--- src/rtl/wishbone_fifo_pkg.sv ---
// wishbone_fifo_pkg: shared types for the Wishbone FIFO device.
// Holds the device FSM states and the bus termination outcomes.
package wishbone_fifo_pkg;

  typedef enum logic [1:0] {
    IDLE,
    WAIT,
    RESP
  } wb_dev_state_t;

  typedef enum logic [1:0] {
    TERM_ACK,
    TERM_ERR,
    TERM_RTY
  } wb_term_t;

  function automatic wb_term_t fail_term(input bit blocking);
    return blocking ? TERM_RTY : TERM_ERR;
  endfunction

endpackage

--- src/rtl/sync_fifo.sv ---
// sync_fifo: power-of-two synchronous FIFO with occupancy count.
// The head word is registered on pop and cleared on every other cycle.
module sync_fifo #(
  parameter int DAT_WIDTH = 8,
  parameter int DEPTH     = 16
) (
  input  logic                   clk_i,
  input  logic                   rst_i,
  input  logic                   push_i,
  input  logic                   pop_i,
  input  logic [DAT_WIDTH-1:0]   dat_i,
  output logic [DAT_WIDTH-1:0]   dat_o,
  output logic [$clog2(DEPTH):0] count_o,
  output logic                   full_o,
  output logic                   empty_o
);

  localparam int AW = $clog2(DEPTH);
  localparam int CW = AW + 1;

  logic [DAT_WIDTH-1:0] r_mem [DEPTH];
  logic [AW-1:0]        r_wr_ptr;
  logic [AW-1:0]        r_rd_ptr;
  logic [CW-1:0]        r_count;
  logic [DAT_WIDTH-1:0] r_rdata;
  logic                 w_push;
  logic                 w_pop;

  assign full_o  = (r_count == CW'(DEPTH));
  assign empty_o = (r_count == '0);
  assign w_push  = push_i && !full_o;
  assign w_pop   = pop_i && !empty_o;
  assign count_o = r_count;
  assign dat_o   = r_rdata;

  always_ff @(posedge clk_i) begin
    if (w_push) r_mem[r_wr_ptr] <= dat_i;
  end

  always_ff @(posedge clk_i) begin
    if (rst_i) begin
      r_wr_ptr <= '0;
      r_rd_ptr <= '0;
      r_count  <= '0;
      r_rdata  <= '0;
    end else begin
      r_rdata <= w_pop ? r_mem[r_rd_ptr] : '0;
      if (w_push) r_wr_ptr <= r_wr_ptr + AW'(1);
      if (w_pop)  r_rd_ptr <= r_rd_ptr + AW'(1);
      unique case ({w_push, w_pop})
        2'b10:   r_count <= r_count + CW'(1);
        2'b01:   r_count <= r_count - CW'(1);
        default: r_count <= r_count;
      endcase
    end
  end

endmodule

--- src/rtl/wishbone_fifo_device.sv ---
// wishbone_fifo_device: Wishbone classic device in front of a FIFO.
// Writes push, reads pop; full/empty end the cycle with err or rty.
module wishbone_fifo_device
  import wishbone_fifo_pkg::*;
#(
  parameter int DAT_WIDTH   = 8,
  parameter int DEPTH       = 16,
  parameter int WAIT_STATES = 0,
  parameter int BLOCKING    = 0
) (
  input  logic                   clk_i,
  input  logic                   rst_i,
  input  logic                   cyc_i,
  input  logic                   stb_i,
  input  logic                   we_i,
  input  logic [DAT_WIDTH-1:0]   dat_i,
  output logic [DAT_WIDTH-1:0]   dat_o,
  output logic                   ack_o,
  output logic                   err_o,
  output logic                   rty_o,
  output logic [$clog2(DEPTH):0] count_o,
  output logic                   full_o,
  output logic                   empty_o
);

  localparam logic [3:0] WS_LOAD =
    (WAIT_STATES == 0) ? 4'd0 : 4'(WAIT_STATES - 1);
  localparam wb_term_t FAIL_TERM = fail_term(BLOCKING != 0);

  wb_dev_state_t r_state;
  logic [3:0]    r_wait;
  logic          r_ack;
  logic          r_err;
  logic          r_rty;
  logic          w_req;
  logic          w_exec;
  logic          w_ok;
  logic          w_push;
  logic          w_pop;
  logic          w_full;
  logic          w_empty;

  assign w_req  = cyc_i && stb_i;
  assign w_exec = (r_state == IDLE && w_req && WAIT_STATES == 0)
               || (r_state == WAIT && cyc_i && r_wait == '0);
  assign w_ok   = we_i ? !w_full : !w_empty;
  assign w_push = w_exec && we_i && !w_full;
  assign w_pop  = w_exec && !we_i && !w_empty;

  assign ack_o   = r_ack;
  assign err_o   = r_err;
  assign rty_o   = r_rty;
  assign full_o  = w_full;
  assign empty_o = w_empty;

  sync_fifo #(
    .DAT_WIDTH (DAT_WIDTH),
    .DEPTH     (DEPTH)
  ) u_fifo (
    .clk_i   (clk_i),
    .rst_i   (rst_i),
    .push_i  (w_push),
    .pop_i   (w_pop),
    .dat_i   (dat_i),
    .dat_o   (dat_o),
    .count_o (count_o),
    .full_o  (w_full),
    .empty_o (w_empty)
  );

  always_ff @(posedge clk_i) begin
    if (rst_i) begin
      r_state <= IDLE;
      r_wait  <= '0;
      r_ack   <= 1'b0;
      r_err   <= 1'b0;
      r_rty   <= 1'b0;
    end else begin
      r_ack <= w_exec && w_ok;
      r_err <= w_exec && !w_ok && FAIL_TERM == TERM_ERR;
      r_rty <= w_exec && !w_ok && FAIL_TERM == TERM_RTY;
      unique case (r_state)
        IDLE: begin
          if (w_req) begin
            r_wait  <= WS_LOAD;
            r_state <= (WAIT_STATES == 0) ? RESP : WAIT;
          end
        end
        WAIT: begin
          // Controller gave up: drop the request silently
          if (!cyc_i)              r_state <= IDLE;
          else if (r_wait == '0)   r_state <= RESP;
          else                     r_wait  <= r_wait - 4'd1;
        end
        RESP:    r_state <= IDLE;
        default: r_state <= IDLE;
      endcase
    end
  end

endmodule

--- config.mk ---
export PLATFORM = ihp-sg13g2
export DESIGN_NAME = wishbone_fifo_device
export DESIGN_NICKNAME = d
export VERILOG_FILES = /design/src/rtl/wishbone_fifo_pkg.sv /design/src/rtl/sync_fifo.sv /design/src/rtl/wishbone_fifo_device.sv
export SDC_FILE = /design/constraint.sdc
export NUM_CORES = 1
export LEC_CHECK = 0
export BUFFER_PORTS_ARGS = -buffer_cell sg13g2_buf_4
export CAP_MARGIN = 20
export CORE_MARGIN = 20
export CORE_UTILIZATION = 43
export DETAILED_ROUTE_END_ITERATION = 8
export SLEW_MARGIN = 0
export SYNTH_ARGS = -nofsm -noshare
export SYNTH_HDL_FRONTEND = slang
export SYNTH_SLANG_ARGS = --single-unit
export TNS_END_PERCENT = 100
--- constraint.sdc ---
create_clock -name clk_i -period 1.35 [get_ports clk_i]
set_input_delay 0.135 -clock clk_i [delete_from_list [all_inputs] [get_ports clk_i]]
set_output_delay 0.135 -clock clk_i [all_outputs]
set_load 0.03 [all_outputs]
# Word-level counts from Yosys, hierarchy flattened
# Memories as Yosys holds them, arrays and structs flattened. A register that Yosys moved wholly into a read port is not among the register bits.
# Cells that the tools add are included.
[totals] ff_bits=21 mem_count=1 ram_bits=128 input_bits=13 output_inout_bits=18
[memory_table] memory="u_fifo.r_mem" words=16 width=8 read_ports=1 rd_ports_with_merged_regs=1 write_ports=1 line="sync_fifo.sv:21" source="logic [DAT_WIDTH-1:0] r_mem [DEPTH];"
[classes] bitwise_logic=1 eq_ne=8 mux=12 n_addsub=5 n_reduce_logical=25
[ops] operator="logical AND 1 bit" count=12
[ops] operator="2-to-1 mux 4 bit" count=3
[ops] operator="case mux 5 bit (2 select lines)" count=1
[ops] operator="adder 4 x 1 -> 4 bit (second input constant)" count=2
[ops] operator="case mux 4 bit (2 select lines)" count=1
[ops] operator="2-to-1 mux 2 bit" count=3
[ops] operator="!= test 2 bit (second input constant)" count=3
[ops] operator="adder 5 x 1 -> 5 bit (second input constant)" count=1
[ops] operator="equality test 5 bit (second input constant)" count=1
[ops] operator="logical NOT 5 bit" count=1
[ops] operator="subtractor 5 x 1 -> 5 bit (second input constant)" count=1
[ops] operator="equality test 2 x 1 -> 1 bit (second input constant)" count=2
[ops] operator="logical NOT 1 bit" count=4
[ops] operator="logical NOT 4 bit" count=1
[ops] operator="case mux 2 bit (2 select lines)" count=1
[ops] operator="AND reduction 4 bit" count=1
[ops] operator="nonzero test 2 bit" count=2
[ops] operator="subtractor 4 x 1 -> 4 bit (second input constant)" count=1
[ops] operator="2-to-1 mux 1 bit" count=3
[ops] operator="!= test 3 x 2 -> 1 bit (second input constant)" count=1
[ops] operator="equality test 2 bit (second input constant)" count=1
[ops] operator="logical NOT 2 bit" count=1
[ops] operator="AND reduction 2 bit" count=1
[ops] operator="OR reduction 2 bit" count=1
[ops] operator="other kinds (2)" count=2

# Logic depth before layout (Yosys ltp)
# Gate-level depths: netlist (run 1).
[depth] ltp_word=9 depth_mapped=7

# Modules after synthesis
# Synthesis (run 1) repeated with hierarchy kept, for this count alone.
[unflattened] hier_cells=496 hier_area_um2=13500.9
[by_module_without_submodules] module="sync_fifo" n_inst=1 area_each_um2=13239.6 seq_area_each_um2=7299.3 cells_per_inst=481
[by_module_without_submodules] module="wishbone_fifo_device" n_inst=1 area_each_um2=261.3 seq_area_each_um2=147.0 cells_per_inst=15

# Worst setup path after synthesis (run 1)
# OpenSTA, ideal clock, no wires.
[synth_path] path_kind="reg-to-reg" startpoint="reg u_fifo.r_count[0], in the netlist u_fifo.count_o[0]" endpoint="reg u_fifo.r_rd_ptr[2]" t_required_ps=1224 arrival_time_ps=1095 path_slack_ps=129 path_buffers=2 path_stages_with_launch=7 cell_sequence="dfrbpq_1 -> buf_16 -> nor4_2 -> and2_1 -> buf_1 -> or3_1 -> a21oi_1"
[synth_between] elab_chain_len=4
[synth_rtl] item="start, declared" line="sync_fifo.sv:24" source="logic [CW-1:0] r_count;"
[synth_rtl] item="start signal, assigned" line="sync_fifo.sv:51" source="2'b10: r_count <= r_count + CW'(1);"
[synth_rtl] item="start signal, assigned" line="sync_fifo.sv:52" source="2'b01: r_count <= r_count - CW'(1);"
[synth_rtl] item="start signal, assigned" line="sync_fifo.sv:53" source="default: r_count <= r_count;"
[synth_rtl] item="logical NOT 5 bit *" line="sync_fifo.sv:30" source="assign empty_o = (r_count == '0);"
[synth_rtl] item="via empty_o" line="wishbone_fifo_device.sv:23" source="output logic empty_o"
[synth_rtl] item="logical NOT 1 bit *" line="sync_fifo.sv:32, wishbone_fifo_device.sv:48"
[synth_rtl] item="logical AND 1 bit" line="wishbone_fifo_device.sv:48" source="assign w_pop = w_exec && !we_i && !w_empty;"
[synth_rtl] item="logical AND 1 bit *" line="sync_fifo.sv:32" source="assign w_pop = pop_i && !empty_o;"
[synth_rtl] item="end signal, assigned" line="sync_fifo.sv:49" source="if (w_pop) r_rd_ptr <= r_rd_ptr + AW'(1);"
[synth_rtl] item="end, declared" line="sync_fifo.sv:23" source="logic [AW-1:0] r_rd_ptr;"
# The timed path passes the listed nets; every way through them passes the cells marked *.
# A chain may end at the register's enable or synchronous reset.

# Worst setup path after layout (run 1)
[layout_path] startpoint="reg u_fifo.r_count[2], in the netlist u_fifo.count_o[2]" endpoint="mem u_fifo.r_mem[11][0]"
[layout_between] elab_chain_len=6
[layout_rtl] item="equality test 5 bit *" line="sync_fifo.sv:29" source="assign full_o = (r_count == CW'(DEPTH));"
[layout_rtl] item="logical NOT 1 bit *" line="sync_fifo.sv:31, wishbone_fifo_device.sv:47"
[layout_rtl] item="logical AND 1 bit" line="wishbone_fifo_device.sv:47" source="assign w_push = w_exec && we_i && !w_full;"
[layout_rtl] item="logical AND 1 bit *" line="sync_fifo.sv:31" source="assign w_push = push_i && !full_o;"
[layout_rtl] item="2-to-1 mux 1 bit *" line="sync_fifo.sv:37" source="if (w_push) r_mem[r_wr_ptr] <= dat_i;"
[layout_rtl] item="2-to-1 mux 1 bit (not written as such) *" line="sync_fifo.sv:37"
[layout_rtl] item="end, declared" line="sync_fifo.sv:21"
# Every way passes the cells marked *; elsewhere a longest branch is shown, timed or not.

==> metrics.cfg, run 1 <==
[layout]
multi_input_area_sq_um=5098
drive_gt1_frac=0.1492
final_common_cell=tiehi
layout_common_cells=tiehi, dfrbpq_1, mux2_1
register_area_sq_um=7448
fin_util=0.5408
fillCellCount=1587
syn2layout_area_growth_pct=23.52
fin_area_sq_um=16610
antenna_cells=0
nets=798

[sta]
slew_viol_final=0
worst_pin_slew_ns=0.2356
slew_headroom=0.9060
finalSetupViolations=0
clock_skew_ns=0.006524
finalCritPeriodShare=0.9541
final-hold-violation-count=0
period_minus_slack_ns=1.288
fmax_ghz=0.7764
drv_fanout=1
worst_slack_ns=0.06194

[placement]
pre_cts_ws_ns=-0.1261
portBuffers=29
placed_cell_area_sq_um=14750
globalplace.congestion=0.4868
dp.final_hpwl_um=15910

[route]
metal4_length_um=135
drt_iter0_drc=180
via_per_inst=5.740
dr_wl_metal3_um=9800
vias=4540
drc=0
wl_metal2_um=12690
antenna_left=0
wl_per_cell_um=28.60
routed_wl_um=22630
firstDrtPassIters=4

[logic_synthesis]
muxShareOfSynthArea=0.2822
synth-xor-area-share=0.004317
netlist_instances=529
synth_compound_area_frac=0.02698
netlist_area_sq_um=13450
ys_warn_count=1
synth-seq-cells=152
synth_comb_area_leader=multiplexers
synthSimpleGateAreaFrac=0.06516
synth.avg_cell_area_sq_um=25.42
yosysSeqAreaShare=0.5537
synth_cell_types=35

[global_route]
grt_max_degree=17
grtUsageTotal=0.06504
gr-total-overflow=0
grt_pass1_wl_um=35040
grt_pass1_vias=5029
antenna_found_initial=0

[cts]
cts_tree=done
cts-root-buf=buf_8
clk_latency_ns=0.37
cts_buffers=49
cts_max_level=5
clk_pin_slew_ns=0.03
cts_buffer_depth=3
cts.sinks=152

[run]
drv_cap=0

[worst_setup_path]
path_common_cell=buf_2
startpoint_type=flop
critical_path_buf_inv_count=3
crit_arrival_ns=1.54
critPathKind=reg -> reg
slowest_delay_ns=0.20
crit_required_ns=1.60
crit_path_end_kind=flop
crit_fanout=8
cpMaxStageDelayCell=mux2_1
crit_path_cell_trace=nor4_2, buf_2, nand2_2, buf_4, nand4_1, buf_2, mux2_1
crit_family=buffers and inverters

[floorplan]
die_x_um=216.8
tap_cells=0
core-area_sq_um=30710
die_h_um=216.8
start_util=0.4379
num_rows=46
dieArea_sq_um=47020
io_pins=31

[status]
status=finished with violations
violations=max-fanout violations

[power]
power.density_nw_per_um2=712.8
p_leak_nw=1001
peakVddDrop_mv=6.208

[min_path]
holdCritPathClass=in -> reg

==> worst min-delay path, stage by stage <==
cell	delay, ns
buf_4	0.08
nor2b_1	0.03
nand2b_1	0.05
or3_1	0.08
a21oi_1	0.06
==> area by class of cell <==
cell class                 instances  share of cell area
tie                              153             0.06685
clock inverter                     8            0.002622
timing repair buffer             117             0.08258
multi-input combinational        306              0.3069
sequential                       152              0.4484
clock buffer                      49             0.09055
inverter                           6            0.002075
==> worst paths after layout <==
check                                    startpoint             endpoint  slack, ns  depth (start not counted)
worst max-delay path              u_fifo.count_o[2]  u_fifo.r_mem[11][0]       0.06                          7
worst min register to register  u_fifo.r_mem[15][5]  u_fifo.r_mem[15][5]       0.31                          1
worst min-delay path                           we_i   u_fifo.r_rd_ptr[1]       0.11                          5
worst max register to register    u_fifo.count_o[2]  u_fifo.r_mem[11][0]       0.06                          7
==> timing repair <==
| item | 4_1_cts | 5_1_grt |
|---|---|---|
| resized for setup | 3 | 16 |
| setup buffers | 4 | 4 |
| hold buffers | 8 | 0 |
| endpoints found under the hold margin | 23 | 0 |
| gates cloned | 0 | 0 |
| pin swaps | 2 | 2 |
| endpoints found under the setup margin | 17 | 127 |
==> routing by layer <==
metal   GRT usage  part of all wire  vias up
Metal1          -                 -     2434
Metal2     0.1625              0.56     2064
Metal3     0.1040              0.43       40
Metal4          0            0.0060        2
Metal5          0          0.000044        -
==> cell families (layout without fill, tap and decap cells) <==
family          count (synthesis)  in the layout
flops                         152            152
other cells                     2            153
buf+inv                        69            180
xor+xnor                        4              4
mux                           174            174
compound gates                 38             38
simple gates                   90             90
==> per-stage QoR <==
stage / cells / setup TNS [ns] / hold WS, ns / total power, mW
2_1_floorplan: 680 / 0 / 0.2154 / 6.674
3_3_place_gp: 718 / -0.2749 / 0.2998 / 6.775
3_5_place_dp: 718 / -0.7178 / 0.3032 / 6.781
4_1_cts: 787 / 0 / 0.06514 / 11.90
5_1_grt: 791 / -0.01087 / 0.1080 / 12.20
6_report: 791 / 0 / 0.1068 / 11.84
==> sequential cells by signal, indices dropped and copies added (netlist names) <==
register         cells
u_fifo.count_o       5
err_o                1
ack_o                1
u_fifo.r_wr_ptr      4
u_fifo.dat_o         8
u_fifo.r_rd_ptr      4
r_state              1
u_fifo.r_mem       128
==> Yosys cell counts, drive strengths merged <==
cell    number  area (sq um)
or3          6         76.20
or2          2         18.14
xnor2        2         29.03
nand2        6         47.17
buf         63         860.0
o21ai       15         136.1
mux2       142          2576
a221oi       1         14.52
xor2         2         29.03
tielo        1         7.258
dfrbpq     152          7446
a22oi        1         10.85
nand3       13         117.9
and2         4         36.29
and3         1         12.70
nor2        13         94.35
mux4        32          1219
nor4         2         32.66
inv          6         34.47
nor3         3         34.47
nand4       18         196.0
nand3b       3         38.10
nand2b       2         18.14
tiehi        1         7.258
a21oi       18         163.3
nor2b       17         154.2
a21o         3         38.10
==> where the power goes <==
part	internal, mW	switching, mW	total [mW]
clock network	3.53	1.55	5.08
logic	0.241	0.219	0.460
registers	6.26	0.0437	6.30
Note: power is estimated with default switching activity, not from simulation.
==> run 2: changes to the inputs <==
--- a/config.mk
+++ b/config.mk
@@ -10,6 +10,7 @@
 export CORE_MARGIN = 20
 export CORE_UTILIZATION = 43
 export DETAILED_ROUTE_END_ITERATION = 8
+export REMOVE_ABC_BUFFERS = 1
 export SLEW_MARGIN = 0
 export SYNTH_ARGS = -nofsm -noshare
 export SYNTH_HDL_FRONTEND = slang
==> metrics.cfg, run 2 (synthesis results as in run 1) <==
[status]
status=finished with violations
violations=max-fanout violations

[sta]
holdWs_ns=0.05791  ; -0.04889 ns
drv_fanout=1  ; unchanged
final-hold-violation-count=0  ; unchanged
clock_skew_ns=0.003674  ; -0.002850 ns
fmax_ghz=0.7731  ; -0.42%
finalSetupViolations=0  ; unchanged
finalCritPeriodShare=0.9581  ; +0.004026
worst_pin_slew_ns=0.2065  ; -0.02906 ns
slew_headroom=0.9176  ; +0.01159
slew_viol_final=0  ; unchanged
period_minus_slack_ns=1.293  ; +0.005436 ns

[power]
p_sw_frac=0.1516  ; -0.001472
p_sw_mw=1.791  ; -1.2%
p_leak_nw=1001  ; about the same
power.density_nw_per_um2=712.3  ; about the same
peakVddDrop_mv=12.96  ; +110%
p_int_mw=10.02  ; about the same
clkPwrFrac=0.429  ; about the same
power_frac_seq=0.533  ; about the same
power_frac_comb=0.038  ; about the same

[worst_setup_path]
crit_path_end_kind=flop
crit_path_end=u_fifo.r_mem[3][7]
crit_fanout=8  ; unchanged
r2r_slack_ns=0.06  ; about the same
r2r_end=u_fifo.r_mem[3][7]
rr_worst_depth=7  ; unchanged
crit_arrival_ns=1.54  ; about the same
startpoint=r_state[1]
r2r_start=r_state[1]
critPathKind=reg -> reg
startpoint_type=flop
crit_required_ns=1.60  ; about the same

[placement]
dp.final_hpwl_um=16580  ; +4.2%
portBuffers=29  ; unchanged
placed_cell_area_sq_um=14830  ; +0.53%
globalplace.congestion=0.5086  ; +4.5%

[cts]
cts_buffer_depth=3  ; unchanged
cts_tree=done
cts_max_level=5  ; unchanged
cts_buffers=49  ; unchanged
cts-root-buf=buf_8
clk_latency_ns=0.37  ; about the same
cts.sinks=152  ; unchanged
clk_pin_slew_ns=0.02  ; about the same

[global_route]
grt_pass1_vias=4903  ; -2.5%
gr-total-overflow=0  ; unchanged
grt_pass1_wl_um=34960  ; -0.25%
grtUsageTotal=0.06533  ; +0.0002862
grt_max_degree=17  ; unchanged
antenna_found_initial=0  ; unchanged

[route]
metal4_length_um=415  ; +210%
drc=0  ; unchanged
wl_per_cell_um=28.75  ; +0.50%
via_per_inst=5.741  ; about the same
wl_metal2_um=12130  ; -4.4%
dr_wl_metal3_um=10260  ; +4.6%
drt_iter0_drc=196  ; +8.9%
antenna_left=0  ; unchanged
vias=4553  ; +0.29%
firstDrtPassIters=4  ; unchanged
routed_wl_um=22800  ; +0.76%

[layout]
nets=800  ; +0.25%
final_common_cell=tiehi
regMostFlops=u_fifo.r_mem
drive_gt1_frac=0.1564  ; +0.007190
layout_common_cells=tiehi, dfrbpq_1, mux2_1
largest_register_ffs=128  ; unchanged
fin_area_sq_um=16590  ; -0.14%
antenna_cells=0  ; unchanged
syn2layout_area_growth_pct=23.34
fin_util=0.5401  ; -0.0007680

[floorplan]
io_pins=31  ; unchanged
tap_cells=0  ; unchanged
num_rows=46  ; unchanged
start_util=0.4379  ; unchanged
die_h_um=216.8  ; unchanged
core-area_sq_um=30710  ; unchanged
die_x_um=216.8  ; unchanged
dieArea_sq_um=47020  ; unchanged

[run]
drv_cap=0  ; unchanged

[min_path]
holdCritPathClass=in -> reg
hold_path_startpoint=we_i

[run 2: cell types whose count changed in the layout (fill, tap and decap cells not counted)]
cell,delta
nor2_1,+1
nor2_2,-1
buf_8,-1
buf_1,-5
buf_2,+14
buf_4,-6
[run 2: how the worst min path moves through the flow]
stage	end	slack, ns	cells after the start
3_5_place_dp	u_fifo.r_mem[12][6]	0.31	1
5_1_grt	ack_o	0.04	3
4_1_cts	ack_o	0.04	3
3_3_place_gp	u_fifo.count_o[2]	0.31	2
2_1_floorplan	u_fifo.count_o[1]	0.19	1
6_report	ack_o	0.06	3
[run 2: layer usage]
metal   GRT usage  share of wire  up-vias
Metal1          -              -     2443
Metal2     0.1586           0.53     2033
Metal3     0.1079           0.45       77
Metal4  0.0001869          0.018        0
Metal5          0              0        -
[run 2: final cells by class]
cell class / count / area [sq um]
Fill cell: 1601 / 14130
Tie cell: 153 / 1110
Inverter: 6 / 34.47
Timing Repair Buffer: 119 / 1352
Clock buffer: 49 / 1504
Clock inverter: 8 / 43.55
Sequential cell: 152 / 7448
Multi-Input combinational cell: 306 / 5095
[run 2: power groups by stage]
stage,sequential [mW],combinational [mW],clock [mW]
2_1_floorplan,6.34,0.272,0
3_3_place_gp,6.35,0.415,0
3_5_place_dp,6.35,0.423,0
4_1_cts,6.30,0.442,5.11
5_1_grt,6.30,0.494,5.32
6_report,6.30,0.451,5.07
[run 2: critical path: stages, from the launching register on]
cell      delay [ns]
dfrbpq_1        0.17
nand3b_1        0.14
nor2_1          0.09
buf_2           0.13
buf_2           0.14
nand4_1         0.19
buf_2           0.18
mux2_1          0.15
[run 2: through the flow]
stage | total power [mW] | instances | setup TNS, ns | setup WS, ns
finish | 11.82 | 793 | 0 | 0.05651
global route | 12.12 | 793 | -0.2016 | -0.03242
detailed placement | 6.771 | 726 | 0 | 0.05341
floorplan | 6.617 | 617 | -65.34 | -0.4825
global placement | 6.761 | 726 | 0 | 0.05063
CTS | 11.85 | 792 | -0.02200 | -0.02200
[run 2: timing repair]
| item | 4_1_cts | 5_1_grt |
|---|---|---|
| endpoints found under the hold margin | 29 | 0 |
| gates cloned | 0 | 0 |
| endpoints found under the setup margin | 2 | 57 |
| setup buffers | 1 | 1 |
| hold buffers | 8 | 0 |
| pin swaps | 1 | 1 |
| resized for setup | 1 | 17 |
